### src/rtl/mux_pkg.sv
// mux_pkg: shared definitions for the selectable-channel skid mux.
//   buf_state_t : occupancy of the 2-entry skid buffer (EMPTY, ONE, FULL)
//   XFER_CNT_W  : width of the completed-output-transfer counter
package mux_pkg;

    typedef enum logic [1:0] {
        EMPTY = 2'd0,
        ONE   = 2'd1,
        FULL  = 2'd2
    } buf_state_t;

    localparam int XFER_CNT_W = 16;

endpackage

### src/rtl/skid_buf.sv
// skid_buf: 2-entry FIFO with valid/ready handshakes on both sides.
// in_ready comes from a register, so the upstream ready path is cut.
// An empty buffer plus an input transfer shows the beat on the next cycle.
// With out_ready held high, one beat per cycle passes through.
// Ports:
//   clk, rst              : clock and synchronous active-high reset
//   in_valid / in_ready   : upstream handshake
//   in_payload            : beat captured on an input transfer
//   out_valid / out_ready : downstream handshake
//   out_payload           : oldest buffered beat, held while stalled
module skid_buf #(
    parameter int W = 8
) (
    input  logic         clk,
    input  logic         rst,
    input  logic         in_valid,
    output logic         in_ready,
    input  logic [W-1:0] in_payload,
    output logic         out_valid,
    input  logic         out_ready,
    output logic [W-1:0] out_payload
);
    import mux_pkg::*;

    buf_state_t   state_reg, state_next;
    logic [W-1:0] head_reg;     // oldest beat, drives the output
    logic [W-1:0] tail_reg;     // second beat, only meaningful in FULL
    logic         in_ready_reg;
    logic         push, pop;

    assign push = in_valid && in_ready_reg;
    assign pop  = out_valid && out_ready;

    // State register
    always_ff @(posedge clk) begin
        if (rst) begin
            state_reg <= EMPTY;
        end else begin
            state_reg <= state_next;
        end
    end

    // Next-state logic
    always_comb begin
        state_next = state_reg;
        unique case (state_reg)
            EMPTY: if (push) state_next = ONE;
            ONE: begin
                if (push && !pop)      state_next = FULL;
                else if (pop && !push) state_next = EMPTY;
            end
            FULL:  if (pop) state_next = ONE;
            default: state_next = EMPTY;
        endcase
    end

    // Outputs decoded from state
    always_comb begin
        out_valid   = (state_reg != EMPTY);
        out_payload = head_reg;
        in_ready    = in_ready_reg;
    end

    // in_ready is computed one cycle early from the next state so that
    // it can be registered without ever admitting a third beat.
    always_ff @(posedge clk) begin
        if (rst) begin
            in_ready_reg <= 1'b1;
        end else begin
            in_ready_reg <= (state_next != FULL);
        end
    end

    // Datapath. A push into FULL cannot happen because in_ready is low.
    always_ff @(posedge clk) begin
        if (rst) begin
            head_reg <= '0;
            tail_reg <= '0;
        end else begin
            unique case (state_reg)
                EMPTY: if (push) head_reg <= in_payload;
                ONE: begin
                    // Simultaneous push/pop replaces the head directly.
                    if (push && pop) head_reg <= in_payload;
                    else if (push)   tail_reg <= in_payload;
                end
                FULL:  if (pop) head_reg <= tail_reg;
                default: ;
            endcase
        end
    end

endmodule

### src/rtl/mux_nxw_skid.sv
// mux_nxw_skid: N-input, W-bit channel selector feeding a 2-entry skid
// buffer, with a count of completed output transfers.
// A select >= NUM_IN yields zero data and raises the err flag for that beat.
// Ports:
//   clk, rst              : clock and synchronous active-high reset
//   in_valid / in_ready   : upstream handshake (in_ready registered)
//   in_data               : packed channels, channel k at [k*DATA_W +: DATA_W]
//   in_sel                : channel select for the offered beat
//   out_valid / out_ready : downstream handshake
//   out_data, out_sel     : selected data and the select that produced it
//   out_err               : beat was offered with an out-of-range select
//   xfer_cnt              : completed output transfers, wraps at 16 bits
module mux_nxw_skid
    import mux_pkg::*;
#(
    parameter int NUM_IN = 4,
    parameter int DATA_W = 8,
    parameter int SEL_W  = $clog2(NUM_IN)
) (
    input  logic                     clk,
    input  logic                     rst,
    input  logic                     in_valid,
    output logic                     in_ready,
    input  logic [NUM_IN*DATA_W-1:0] in_data,
    input  logic [SEL_W-1:0]         in_sel,
    output logic                     out_valid,
    input  logic                     out_ready,
    output logic [DATA_W-1:0]        out_data,
    output logic [SEL_W-1:0]         out_sel,
    output logic                     out_err,
    output logic [XFER_CNT_W-1:0]    xfer_cnt
);

    localparam int PAY_W = DATA_W + SEL_W + 1;

    logic [DATA_W-1:0]     ch [NUM_IN];
    logic [DATA_W-1:0]     sel_data;
    logic                  sel_err;
    logic [PAY_W-1:0]      in_payload, out_payload;
    logic [XFER_CNT_W-1:0] xfer_cnt_reg;

    genvar gi;
    generate
        for (gi = 0; gi < NUM_IN; gi++) begin : g_ch
            assign ch[gi] = in_data[gi*DATA_W +: DATA_W];
        end
    endgenerate

    // One extra bit on the compare so NUM_IN itself is representable.
    always_comb begin
        sel_err  = ({1'b0, in_sel} >= (SEL_W+1)'(NUM_IN));
        sel_data = '0;
        for (int k = 0; k < NUM_IN; k++) begin
            if (in_sel == SEL_W'(k)) sel_data = ch[k];
        end
    end

    assign in_payload = {sel_err, in_sel, sel_data};

    skid_buf #(
        .W (PAY_W)
    ) u_skid (
        .clk         (clk),
        .rst         (rst),
        .in_valid    (in_valid),
        .in_ready    (in_ready),
        .in_payload  (in_payload),
        .out_valid   (out_valid),
        .out_ready   (out_ready),
        .out_payload (out_payload)
    );

    assign out_data = out_payload[DATA_W-1:0];
    assign out_sel  = out_payload[DATA_W +: SEL_W];
    assign out_err  = out_payload[PAY_W-1];

    always_ff @(posedge clk) begin
        if (rst) begin
            xfer_cnt_reg <= '0;
        end else if (out_valid && out_ready) begin
            xfer_cnt_reg <= xfer_cnt_reg + 1'b1;
        end
    end

    assign xfer_cnt = xfer_cnt_reg;

endmodule

### config.mk
export PLATFORM = ihp-sg13g2
export DESIGN_NAME = mux_nxw_skid
export DESIGN_NICKNAME = d
export VERILOG_FILES = /design/src/rtl/mux_pkg.sv /design/src/rtl/skid_buf.sv /design/src/rtl/mux_nxw_skid.sv
export SDC_FILE = /design/constraint.sdc
export NUM_CORES = 1
export LEC_CHECK = 0
export BUFFER_PORTS_ARGS = -buffer_cell sg13g2_buf_4
export CORE_ASPECT_RATIO = 2
export CORE_UTILIZATION = 40
export DETAILED_ROUTE_END_ITERATION = 12
export MAX_ROUTING_LAYER = Metal4
export PLACE_DENSITY_LB_ADDON = 0.2
export SLEW_MARGIN = 20
export SYNTH_ARGS = -nofsm -noshare
export SYNTH_HDL_FRONTEND = slang
export SYNTH_SLANG_ARGS = --single-unit
### constraint.sdc
create_clock -name clk -period 1 [get_ports clk]
set_clock_uncertainty 0.05 [all_clocks]
set_input_delay 0.15 -clock clk [delete_from_list [all_inputs] [get_ports clk]]
set_output_delay 0.15 -clock clk [all_outputs]
set_load 0.02 [all_outputs]
==> results of run 1 <==
==> power by group <==
group | total, mW | internal [mW] | switching, mW
Sequential | 2.21 | 2.19 | 0.0234
Clock | 0.749 | 0.389 | 0.360
Combinational | 0.548 | 0.310 | 0.238
Total | 3.51 | 2.88 | 0.621
==> cell families after synthesis <==
| kind of cell | after synthesis |
|---|---|
| and+or+nand+nor | 89 |
| AOI/OAI and AO/OA | 51 |
| DFF | 39 |
| buffers and inverters | 23 |
| muxes | 10 |
| xor gates and xnor gates | 7 |
| other | 2 |
==> placed cells by master (no fill, tap or decap), drive strengths merged, types with 4 or more instances in the layout <==
| cell | synthesis | final |
|---|---|---|
| dfrbpq | 39 | 39 |
| buf | 16 | 145 |
| a221oi | 10 | 10 |
| or3 | 8 | 8 |
| mux4 | 8 | 8 |
| nor2 | 13 | 13 |
| xnor2 | 6 | 6 |
| tiehi | 1 | 39 |
| inv | 7 | 8 |
| o21ai | 18 | 18 |
| nand2 | 15 | 15 |
| and2 | 11 | 11 |
| nand3 | 4 | 4 |
| a21oi | 20 | 20 |
| nor3 | 23 | 23 |
==> worst reg2reg max path, stage by stage, from the launching register on <==
cell and delay [ns]:
dfrbpq_2 0.19, nand4_1 0.16, or4_1 0.25, buf_1 0.10, or3_1 0.15, a21oi_1 0.07
==> through the flow <==
stage	power [mW]	cells	area [µm²]	TNS, ns
finish	3.51	389	6030	-0.519
global route	3.64	389	6030	-2.32
CTS	3.48	385	5830	-0.561
detailed placement	2.73	368	5620	-1.03
global placement	2.72	368	5620	-0.880
floorplan	2.47	259	4240	-0.281
==> what timing repair did <==
| action | in CTS | in global routing |
|---|---|---|
| endpoints found under the setup margin | 30 | 39 |
| hold buffers | 0 | 0 |
| pin swaps | 11 | 18 |
| gates resized for setup | 8 | 30 |
| setup buffers | 2 | 5 |
==> synth_stat cells <==
library cell / number / area (µm²)
mux4_1: 8 / 305
a21oi_2: 5 / 72.6
a221oi_1: 10 / 145
buf_1: 9 / 65.3
a21o_1: 3 / 38.1
nand2_1: 15 / 109
o21ai_1: 18 / 163
dfrbpq_1: 39 / 1910
nor2b_1: 3 / 27.2
nand2b_1: 2 / 18.1
nand3b_1: 1 / 12.7
or2_1: 3 / 27.2
tielo: 1 / 7.26
nand4_1: 3 / 32.7
nor2_1: 13 / 94.3
or4_1: 1 / 14.5
buf_4: 2 / 29.0
or3_1: 8 / 102
nor3_2: 2 / 32.7
buf_2: 3 / 27.2
inv_1: 7 / 38.1
mux2_1: 2 / 36.3
tiehi: 1 / 7.26
and4_1: 1 / 14.5
xnor2_1: 6 / 87.1
nand3_1: 4 / 36.3
nor3_1: 21 / 191
and2_1: 11 / 99.8
nor4_1: 1 / 10.9
a21oi_1: 15 / 136
xor2_1: 1 / 14.5
buf_8: 2 / 47.2
==> area by class of cell <==
| type | count | area, µm² |
|---|---|---|
| repair buffers | 131 | 1690 |
| multi-input cells | 157 | 1910 |
| tie cells | 40 | 290 |
| inverters | 7 | 38.1 |
| clock inverters | 1 | 5.44 |
| clock buffers | 14 | 167 |
| fillers | 498 | 3440 |
| flip-flops and latches | 39 | 1930 |
==> final timing paths <==
kind                              startpoint                               to  slack [ns]
max                 xfer_cnt[4]$_SDFFE_PP0P_        xfer_cnt[13]$_SDFFE_PP0P_       -0.08
min                                      rst  u_skid.tail_reg[8]$_SDFFE_PP0P_        0.02
max reg2reg         xfer_cnt[4]$_SDFFE_PP0P_        xfer_cnt[13]$_SDFFE_PP0P_       -0.08
min reg2reg  u_skid.tail_reg[8]$_SDFFE_PP0P_  u_skid.tail_reg[8]$_SDFFE_PP0P_        0.26
==> routing by layer <==
layer   vias to the layer above  global-route usage [%]  share of wire, %
Metal3                       26                    8.50                32
Metal5                        -                       -                 0
Metal4                        0                       0               1.3
Metal1                     1129                       -                 -
Metal2                      791                    19.6                66
==> flow_summary.toml, run 1 <==
[sta]
worst_slew_pin_slew_ns = 0.198
period_needed_ns = 1.08
rsz0062_at_grt = "true"
fin_crit_sh_pct = 108
maxSlewViolCount = 0
max_freq_ghz = 0.922
whs_ns = 0.0248
fin_ws_ns = -0.0847
slew_headroom_pct = 92.1
setup_viol = 15
finalHoldViolCount = 0
drv_fanout = 0

[clock_tree]
cts_sinks = 39
root_buffer = "buf_4"
cts_buffers = 9
cts_tree = "built"
cts.path.max_buffers = 2
path_clk_slew_ns = 0.04
clk_latency_ns = 0.23
h-tree-depth = 3

[global_route]
grt_max_degree = 9
grt.total_usage_pct = 9.28
grt_pass1_vias = 2124
grt.overflow.total = 0
antenna_found_initial = 0
grt_pass1_wl_mm = 13.4

[status]
violations = "negative setup slack"
outcome = "finished with violations"

[worst_setup_path]
path_delay_family = "simple AND/OR/NAND/NOR gates"
crit_chain = "nand4_1 -> or4_1 -> buf_1 -> or3_1 -> a21oi_1"
worst_path_max_delay_cell = "or4_1"
cp-end-kind = "flip-flop"
max_stage_delay_ns = 0.25
cp.required_ns = 1.05
critPathLaunchType = "flip-flop"
reg2reg_depth = 5
crit_buf_inv = 1
worstPathArrival_ns = 1.14
crit_path_max_fanout = 3
critical_path_depth = 5
path_class = "reg -> reg"

[routing]
drc = 0
routedWlPerCell_um = 21.8
dr_wl_metal3_mm = 2.75
metal2_length_mm = 5.64
drt-pass1-iter-count = 5
drt_iter0_drc = 96
routed_wl_mm = 8.50
ant_nets = 0
routed_via_density = 5.00
dr_wl_metal4_um = 108
vias = 1946

[logic_synthesis]
synth_comb_area_leader = "simple AND/OR/NAND/NOR gates"
synth_compound_area_share_pct = 14.0
yosys_register_bits = 39
synthSimpleGateAreaFrac_pct = 20.8
synthXorXnorAreaFrac_pct = 2.57
synthCells = 221
synth_cell_types = 32
yosysWarnings = 1
synthMuxAreaShare_pct = 8.63
ys_seq_area_share_pct = 48.3
netlist_area_mm2 = 0.00395
avgSynthCellArea_um2 = 17.9

[power_and_ir_drop]
p_per_area_mw_per_mm2 = 581
ir_drop_mv = 8.14
p_leak_nw = 256

[die]
die_area_mm2 = 0.0185
die_h_um = 176
start_util_pct = 41.7
taps = 0
num_rows = 36
core_region_area_mm2 = 0.00947
die_x_um = 105
io_pins = 67

[worst_hold_path]
min_path_cells = 2
hold_class = "in -> reg"

[place]
place_congestion = 0.625
port_buffers = 65
place_ws_ns = -0.0752
dp_hpwl_mm = 7.09

[layout]
fin_nets = 423
largest_reg_flops = 16
drive_above_1_share_pct = 36.0
syn2layout_area_growth_pct = 52.7
final_core_util_pct = 63.7
diodes = 0

[flow_run]
cap_violations = 0
No activity file was read; power rests on OpenSTA's default activity.
==> run 2: changes to the inputs <==
--- a/config.mk
+++ b/config.mk
@@ -5,6 +5,7 @@
 export SDC_FILE = /design/constraint.sdc
 export NUM_CORES = 1
 export LEC_CHECK = 0
+export ABC_AREA = 1
 export BUFFER_PORTS_ARGS = -buffer_cell sg13g2_buf_4
 export CORE_ASPECT_RATIO = 2
 export CORE_UTILIZATION = 40
==> run 2 against run 1 <==
  * The flow still finishes with violations (negative setup slack)
  * Register-to-register slack got worse by 0.32 ns
  * Cell count grew 7.2%
  * Sequential power is essentially flat
  * Global-route usage grew 0.62 points
  * Non-clock buffer count rose by 6
  * Total power decreased by 3.3%
  * Clock power grew 2%
  * Synthesized cell count is 5.9% higher
  * Critical path depth up 6
  * Area after synthesis decreased by 10%
  * Sequential cell count is the same
==> flow_summary.toml, run 2 <==
[status]
violations = "negative setup slack"
outcome = "finished with violations"

[power_and_ir_drop]
combPwrFrac_pct = 12.6
power.switching_mw = 0.583
p_per_area_mw_per_mm2 = 600
switching_share_pct = 17.2
p_leak_nw = 213
ir_drop_mv = 4.21
total_power_mw = 3.39
p_seq_share_pct = 65.0
intPower_mw = 2.81
power.share.clock_pct = 22.4

[sta]
fin_ws_ns = -0.402
finalSetupTns_ns = -2.69
drv_fanout = 0
fin_crit_sh_pct = 140
period_needed_ns = 1.40
slew_headroom_pct = 87.3
maxSlewViolCount = 0
worst_slew_pin_slew_ns = 0.320
whs_ns = 0.125
rsz0062_at_grt = "true"
finalHoldViolCount = 0
max_freq_ghz = 0.713
setup_viol = 17

[logic_synthesis]
synthCells = 234
synth_top_area_share_pct = 53.9
ys_seq_area_share_pct = 53.9
yosys_register_bits = 39
synth_cell_types = 24
avgSynthCellArea_um2 = 15.2
netlist_area_mm2 = 0.00355
yosysMostFrequentCell = "dfrbpq_1"
yosysWarnings = 1
synth_area_leader_cell = "dfrbpq_1"
synth_flop_cell = "dfrbpq_1"
synthTopCellsByArea = "dfrbpq_1 (54%), a21oi_1 (8.2%), nor2_1 (5.7%)"
synth_commonest_cells = "dfrbpq_1 (39), inv_1 (33), a21oi_1 (32)"

[die]
io_pins = 67
start_util_pct = 41.6
taps = 0
core_region_area_mm2 = 0.00851
die_area_mm2 = 0.0171
die_h_um = 168
num_rows = 34
die_x_um = 102

[worst_setup_path]
cp-end-kind = "flip-flop"
cp.required_ns = 1.05
path_class = "reg -> reg"
crit_path_max_fanout = 3
critPathLaunchType = "flip-flop"
worstPathArrival_ns = 1.45

[layout]
drive_above_1_share_pct = 29.0
largest_reg_flops = 16
layout_commonest_cell = "buf_4"
final_core_util_pct = 66.3
mostFrequentLayoutCells = "buf_4 (78), buf_1 (62), tiehi (39), dfrbpq_1 (33), a21oi_1 (32)"
diodes = 0
syn2layout_area_growth_pct = 59.3
fin_nets = 450
finish.instance_area_mm2 = 0.00565

[global_route]
grt_pass1_vias = 2153
grt.total_usage_pct = 9.90
grt.overflow.total = 0
grt_max_degree = 9
antenna_found_initial = 0
grt_pass1_wl_mm = 13.1

[place]
dp_hpwl_mm = 6.48
place_congestion = 0.672
place_area_mm2 = 0.00524
port_buffers = 65

[clock_tree]
cts_buffers = 9
root_buffer = "buf_4"
cts_tree = "built"
clk_latency_ns = 0.23
cts_sinks = 39
path_clk_slew_ns = 0.04
cts.path.max_buffers = 2
h-tree-depth = 3

[routing]
routed_via_density = 4.89
routedWlPerCell_um = 19.0
drc = 0
ant_nets = 0
drt_iter0_drc = 124
vias = 2041
routed_wl_mm = 7.92
drt-pass1-iter-count = 4

[flow_run]
cap_violations = 0

[worst_hold_path]
hold_class = "in -> reg"
## run 2: power by group through the flow
stage / logic (mW) / registers (mW) / clock network (mW)
after floorplan: 0.150 / 2.25 / 0
after global placement: 0.385 / 2.22 / 0
after detailed placement: 0.389 / 2.23 / 0
after CTS: 0.407 / 2.20 / 0.786
after global routing: 0.471 / 2.20 / 0.862
final: 0.426 / 2.20 / 0.761
## run 2: worst max-delay path, stage by stage, from the launching register on
cell and delay [ns]:
dfrbpq_2 0.19, nand2_2 0.06, nor2b_2 0.05, nand4_1 0.17, nor3_2 0.13, nand4_1 0.12
buf_2 0.10, nor3_2 0.10, buf_1 0.10, and2_1 0.10, nor2_1 0.04, nor3_1 0.07
## run 2: kinds of logic after synthesis
group	count (synthesis)	share of synthesized area [%]
other	2	0.409
buffers and inverters	42	6.91
AOI/OAI and AO/OA	68	18.8
DFF	39	53.9
and+or+nand+nor	83	20.0
## run 2: worst paths after layout
| kind | from | end | slack, ns | cells after the start |
|---|---|---|---|---|
| setup reg to reg | xfer_cnt[0]$_SDFFE_PP0P_ | xfer_cnt[13]$_SDFFE_PP0P_ | -0.40 | 11 |
| setup / recovery | xfer_cnt[0]$_SDFFE_PP0P_ | xfer_cnt[13]$_SDFFE_PP0P_ | -0.40 | 11 |
| hold reg to reg | u_skid.tail_reg[8]$_SDFFE_PP0P_ | u_skid.tail_reg[8]$_SDFFE_PP0P_ | 0.26 | 2 |
| hold / removal | in_data[27] | u_skid.tail_reg[3]$_SDFFE_PP0P_ | 0.13 | 3 |
## run 2: layer usage
layer / wire [µm] / vias up / global-route usage [%]
Metal5: 0 / - / -
Metal4: 142 / 0 / 0.172
Metal3: 3120 / 28 / 9.40
Metal2: 4660 / 870 / 20.3
Metal1: - / 1143 / -
## run 2: layout make-up
cell class	count	area, µm²
multi-input combinational	151	1420
tie	40	290
timing repair buffer	137	1630
sequential	39	1920
inverter	34	214
clock buffer	15	174
fill	467	2870
clock inverter	1	5.44
## run 2: stage by stage
step	worst slack (ns)	instances
floorplan	-0.431	272
global placement	-0.449	388
detailed placement	-0.475	388
CTS	-0.393	413
global route	-0.572	417
finish	-0.402	417
## run 2: repair_timing
action | CTS | global route
setup endpoints to repair | 29 | 33
setup buffers | 10 | 5
endpoints found under the hold margin | 0 | 0
hold buffers | 0 | 0
resized for setup | 9 | 17
pin swaps | 8 | 5
==> run 3: changes to the inputs <==
--- a/config.mk
+++ b/config.mk
@@ -9,9 +9,10 @@
 export BUFFER_PORTS_ARGS = -buffer_cell sg13g2_buf_4
 export CORE_ASPECT_RATIO = 2
 export CORE_UTILIZATION = 40
+export CTS_BUF_LIST = sg13g2_buf_8
 export DETAILED_ROUTE_END_ITERATION = 12
 export MAX_ROUTING_LAYER = Metal4
-export PLACE_DENSITY_LB_ADDON = 0.2
+export PLACE_DENSITY = 0.68
 export SLEW_MARGIN = 20
 export SYNTH_ARGS = -nofsm -noshare
 export SYNTH_HDL_FRONTEND = slang
==> run 3 against run 2 <==
  * The run still ends with negative setup slack unresolved
  * Global-route usage increased by 0.14 points
  * Combinational power decreased by 4%
  * Clock power increased by 46%
  * Critical path type unchanged
  * Fmax fell by 0.22%
  * Via count fell by 2.5%
  * Critical endpoint is now xfer_cnt[15]$_SDFFE_PP0P_
  * Total power up 9.9%
  * Clock-buffer cell count shrank 6
==> flow_summary.toml, run 3 (synthesized netlist as in run 2, its figures left out) <==
[status]
outcome = "finished with violations"
violations = "negative setup slack"

[global_route]
grt.total_usage_pct = 10.0
antenna_found_initial = 0
grt_pass1_wl_mm = 13.4
grt_max_degree = 9
grt.overflow.total = 0
grt_pass1_vias = 2215

[clock_tree]
cts.path.max_buffers = 2
cts_tree = "built"
cts_buffers = 9
path_clk_slew_ns = 0.03
root_buffer = "buf_8"
clk_latency_ns = 0.17
h-tree-depth = 3
cts_sinks = 39

[sta]
worst_slew_pin_slew_ns = 0.211
fin_ws_ns = -0.405
drv_fanout = 0
fin_crit_sh_pct = 141
rsz0062_at_grt = "true"
maxSlewViolCount = 0
max_freq_ghz = 0.712
period_needed_ns = 1.41
finalHoldViolCount = 0
setup_viol = 11
slew_headroom_pct = 91.6

[die]
die_area_mm2 = 0.0171
core_region_area_mm2 = 0.00851
taps = 0
die_h_um = 168
die_x_um = 102
num_rows = 34
start_util_pct = 41.6
io_pins = 67

[place]
dp_hpwl_mm = 6.67
place_ws_ns = -0.451
place_congestion = 0.726
port_buffers = 65

[worst_setup_path]
crit_path_max_fanout = 5
cp.required_ns = 1.00
worst_path_max_delay_cell = "dfrbpq_2"
max_stage_delay_ns = 0.18
worstPathArrival_ns = 1.40
path_delay_family = "simple AND/OR/NAND/NOR gates"
path_class = "reg -> reg"
crit_buf_inv = 0
rrSetupSlack_ns = -0.41
cp-end-kind = "flip-flop"
crit_chain = "nand2_2 -> nor2b_2 -> nand4_1 -> nor3_2 -> nand4_1 -> nor3_2 -> nand3_1 -> nand2b_2 -> nor2b_2"
critPathLaunchType = "flip-flop"

[power_and_ir_drop]
total_power_mw = 3.73
p_per_area_mw_per_mm2 = 657
p_leak_nw = 212
ir_drop_mv = 5.01

[routing]
routed_wl_mm = 8.21
routedWlPerCell_um = 20.3
drt-pass1-iter-count = 4
drc = 0
drt_iter0_drc = 102
routed_via_density = 4.91
ant_nets = 0
vias = 1990

[layout]
diodes = 0
layout_commonest_cell = "buf_4"
largest_reg_flops = 16
final_core_util_pct = 66.6
drive_above_1_share_pct = 32.3
mostFrequentLayoutCells = "buf_4 (69), buf_1 (42), tiehi (39), inv_1 (34), dfrbpq_1 (34)"
fin_nets = 438
syn2layout_area_growth_pct = 59.9

[worst_hold_path]
hold_class = "in -> reg"

[flow_run]
cap_violations = 0
run 3: cell types whose count changed in the layout (fill, tap and decap cells not counted), moves of 2 or more:
cell,delta
a21oi_1,-2
a21oi_2,+2
buf_1,-20
buf_4,-9
buf_8,+11
inv_1,+5
inv_4,+2
nor3_1,-4
nor3_2,+4
run 3: layer usage:
metal   vias to the layer above  track usage, %  wire length [µm]
Metal5                        -               -                 0
Metal4                        0           0.315               206
Metal3                       44            9.33              3050
Metal2                      830            20.7              4950
Metal1                     1116               -                 -
run 3: through the flow:
stage	cells	hold WS, ns	instance area, µm²	TNS, ns
after floorplan	272	0.219	3850	-2.47
after global placement	383	0.234	5210	-3.15
after detailed placement	383	0.235	5210	-3.76
after CTS	403	0.0969	5510	-2.80
after global routing	405	0.0926	5670	-4.40
final	405	0.0932	5670	-2.88
run 3: cell type report:
cell class / instances / area, µm²
Timing Repair Buffer: 125 / 1530
Inverter: 34 / 212
Fill cell: 467 / 2840
Tie cell: 40 / 290
Clock inverter: 7 / 38.1
Sequential cell: 39 / 1920
Clock buffer: 9 / 212
Multi-Input combinational cell: 151 / 1460
run 3: final timing paths:
check / cells past startpoint / startpoint / endpoint
min: 2 / rst / u_skid.state_reg[1]$_SDFF_PP0_
min reg2reg: 2 / u_skid.tail_reg[8]$_SDFFE_PP0P_ / u_skid.tail_reg[8]$_SDFFE_PP0P_
max: 9 / xfer_cnt[1]$_SDFFE_PP0P_ / xfer_cnt[15]$_SDFFE_PP0P_
max reg2reg: 9 / xfer_cnt[1]$_SDFFE_PP0P_ / xfer_cnt[15]$_SDFFE_PP0P_
run 3: power breakdown:
part	total, mW	switching [mW]	internal [mW]
Combinational	0.410	0.199	0.212
Clock	1.11	0.425	0.681
Sequential	2.21	0.0226	2.19
Total	3.73	0.646	3.08
run 3: what timing repair did:
item / CTS / global route
hold endpoints to repair: 0 / 0
gates resized for setup: 8 / 28
endpoints found under the setup margin: 28 / 33
pin swaps: 7 / 4
hold buffers: 0 / 0
setup buffers: 4 / 3
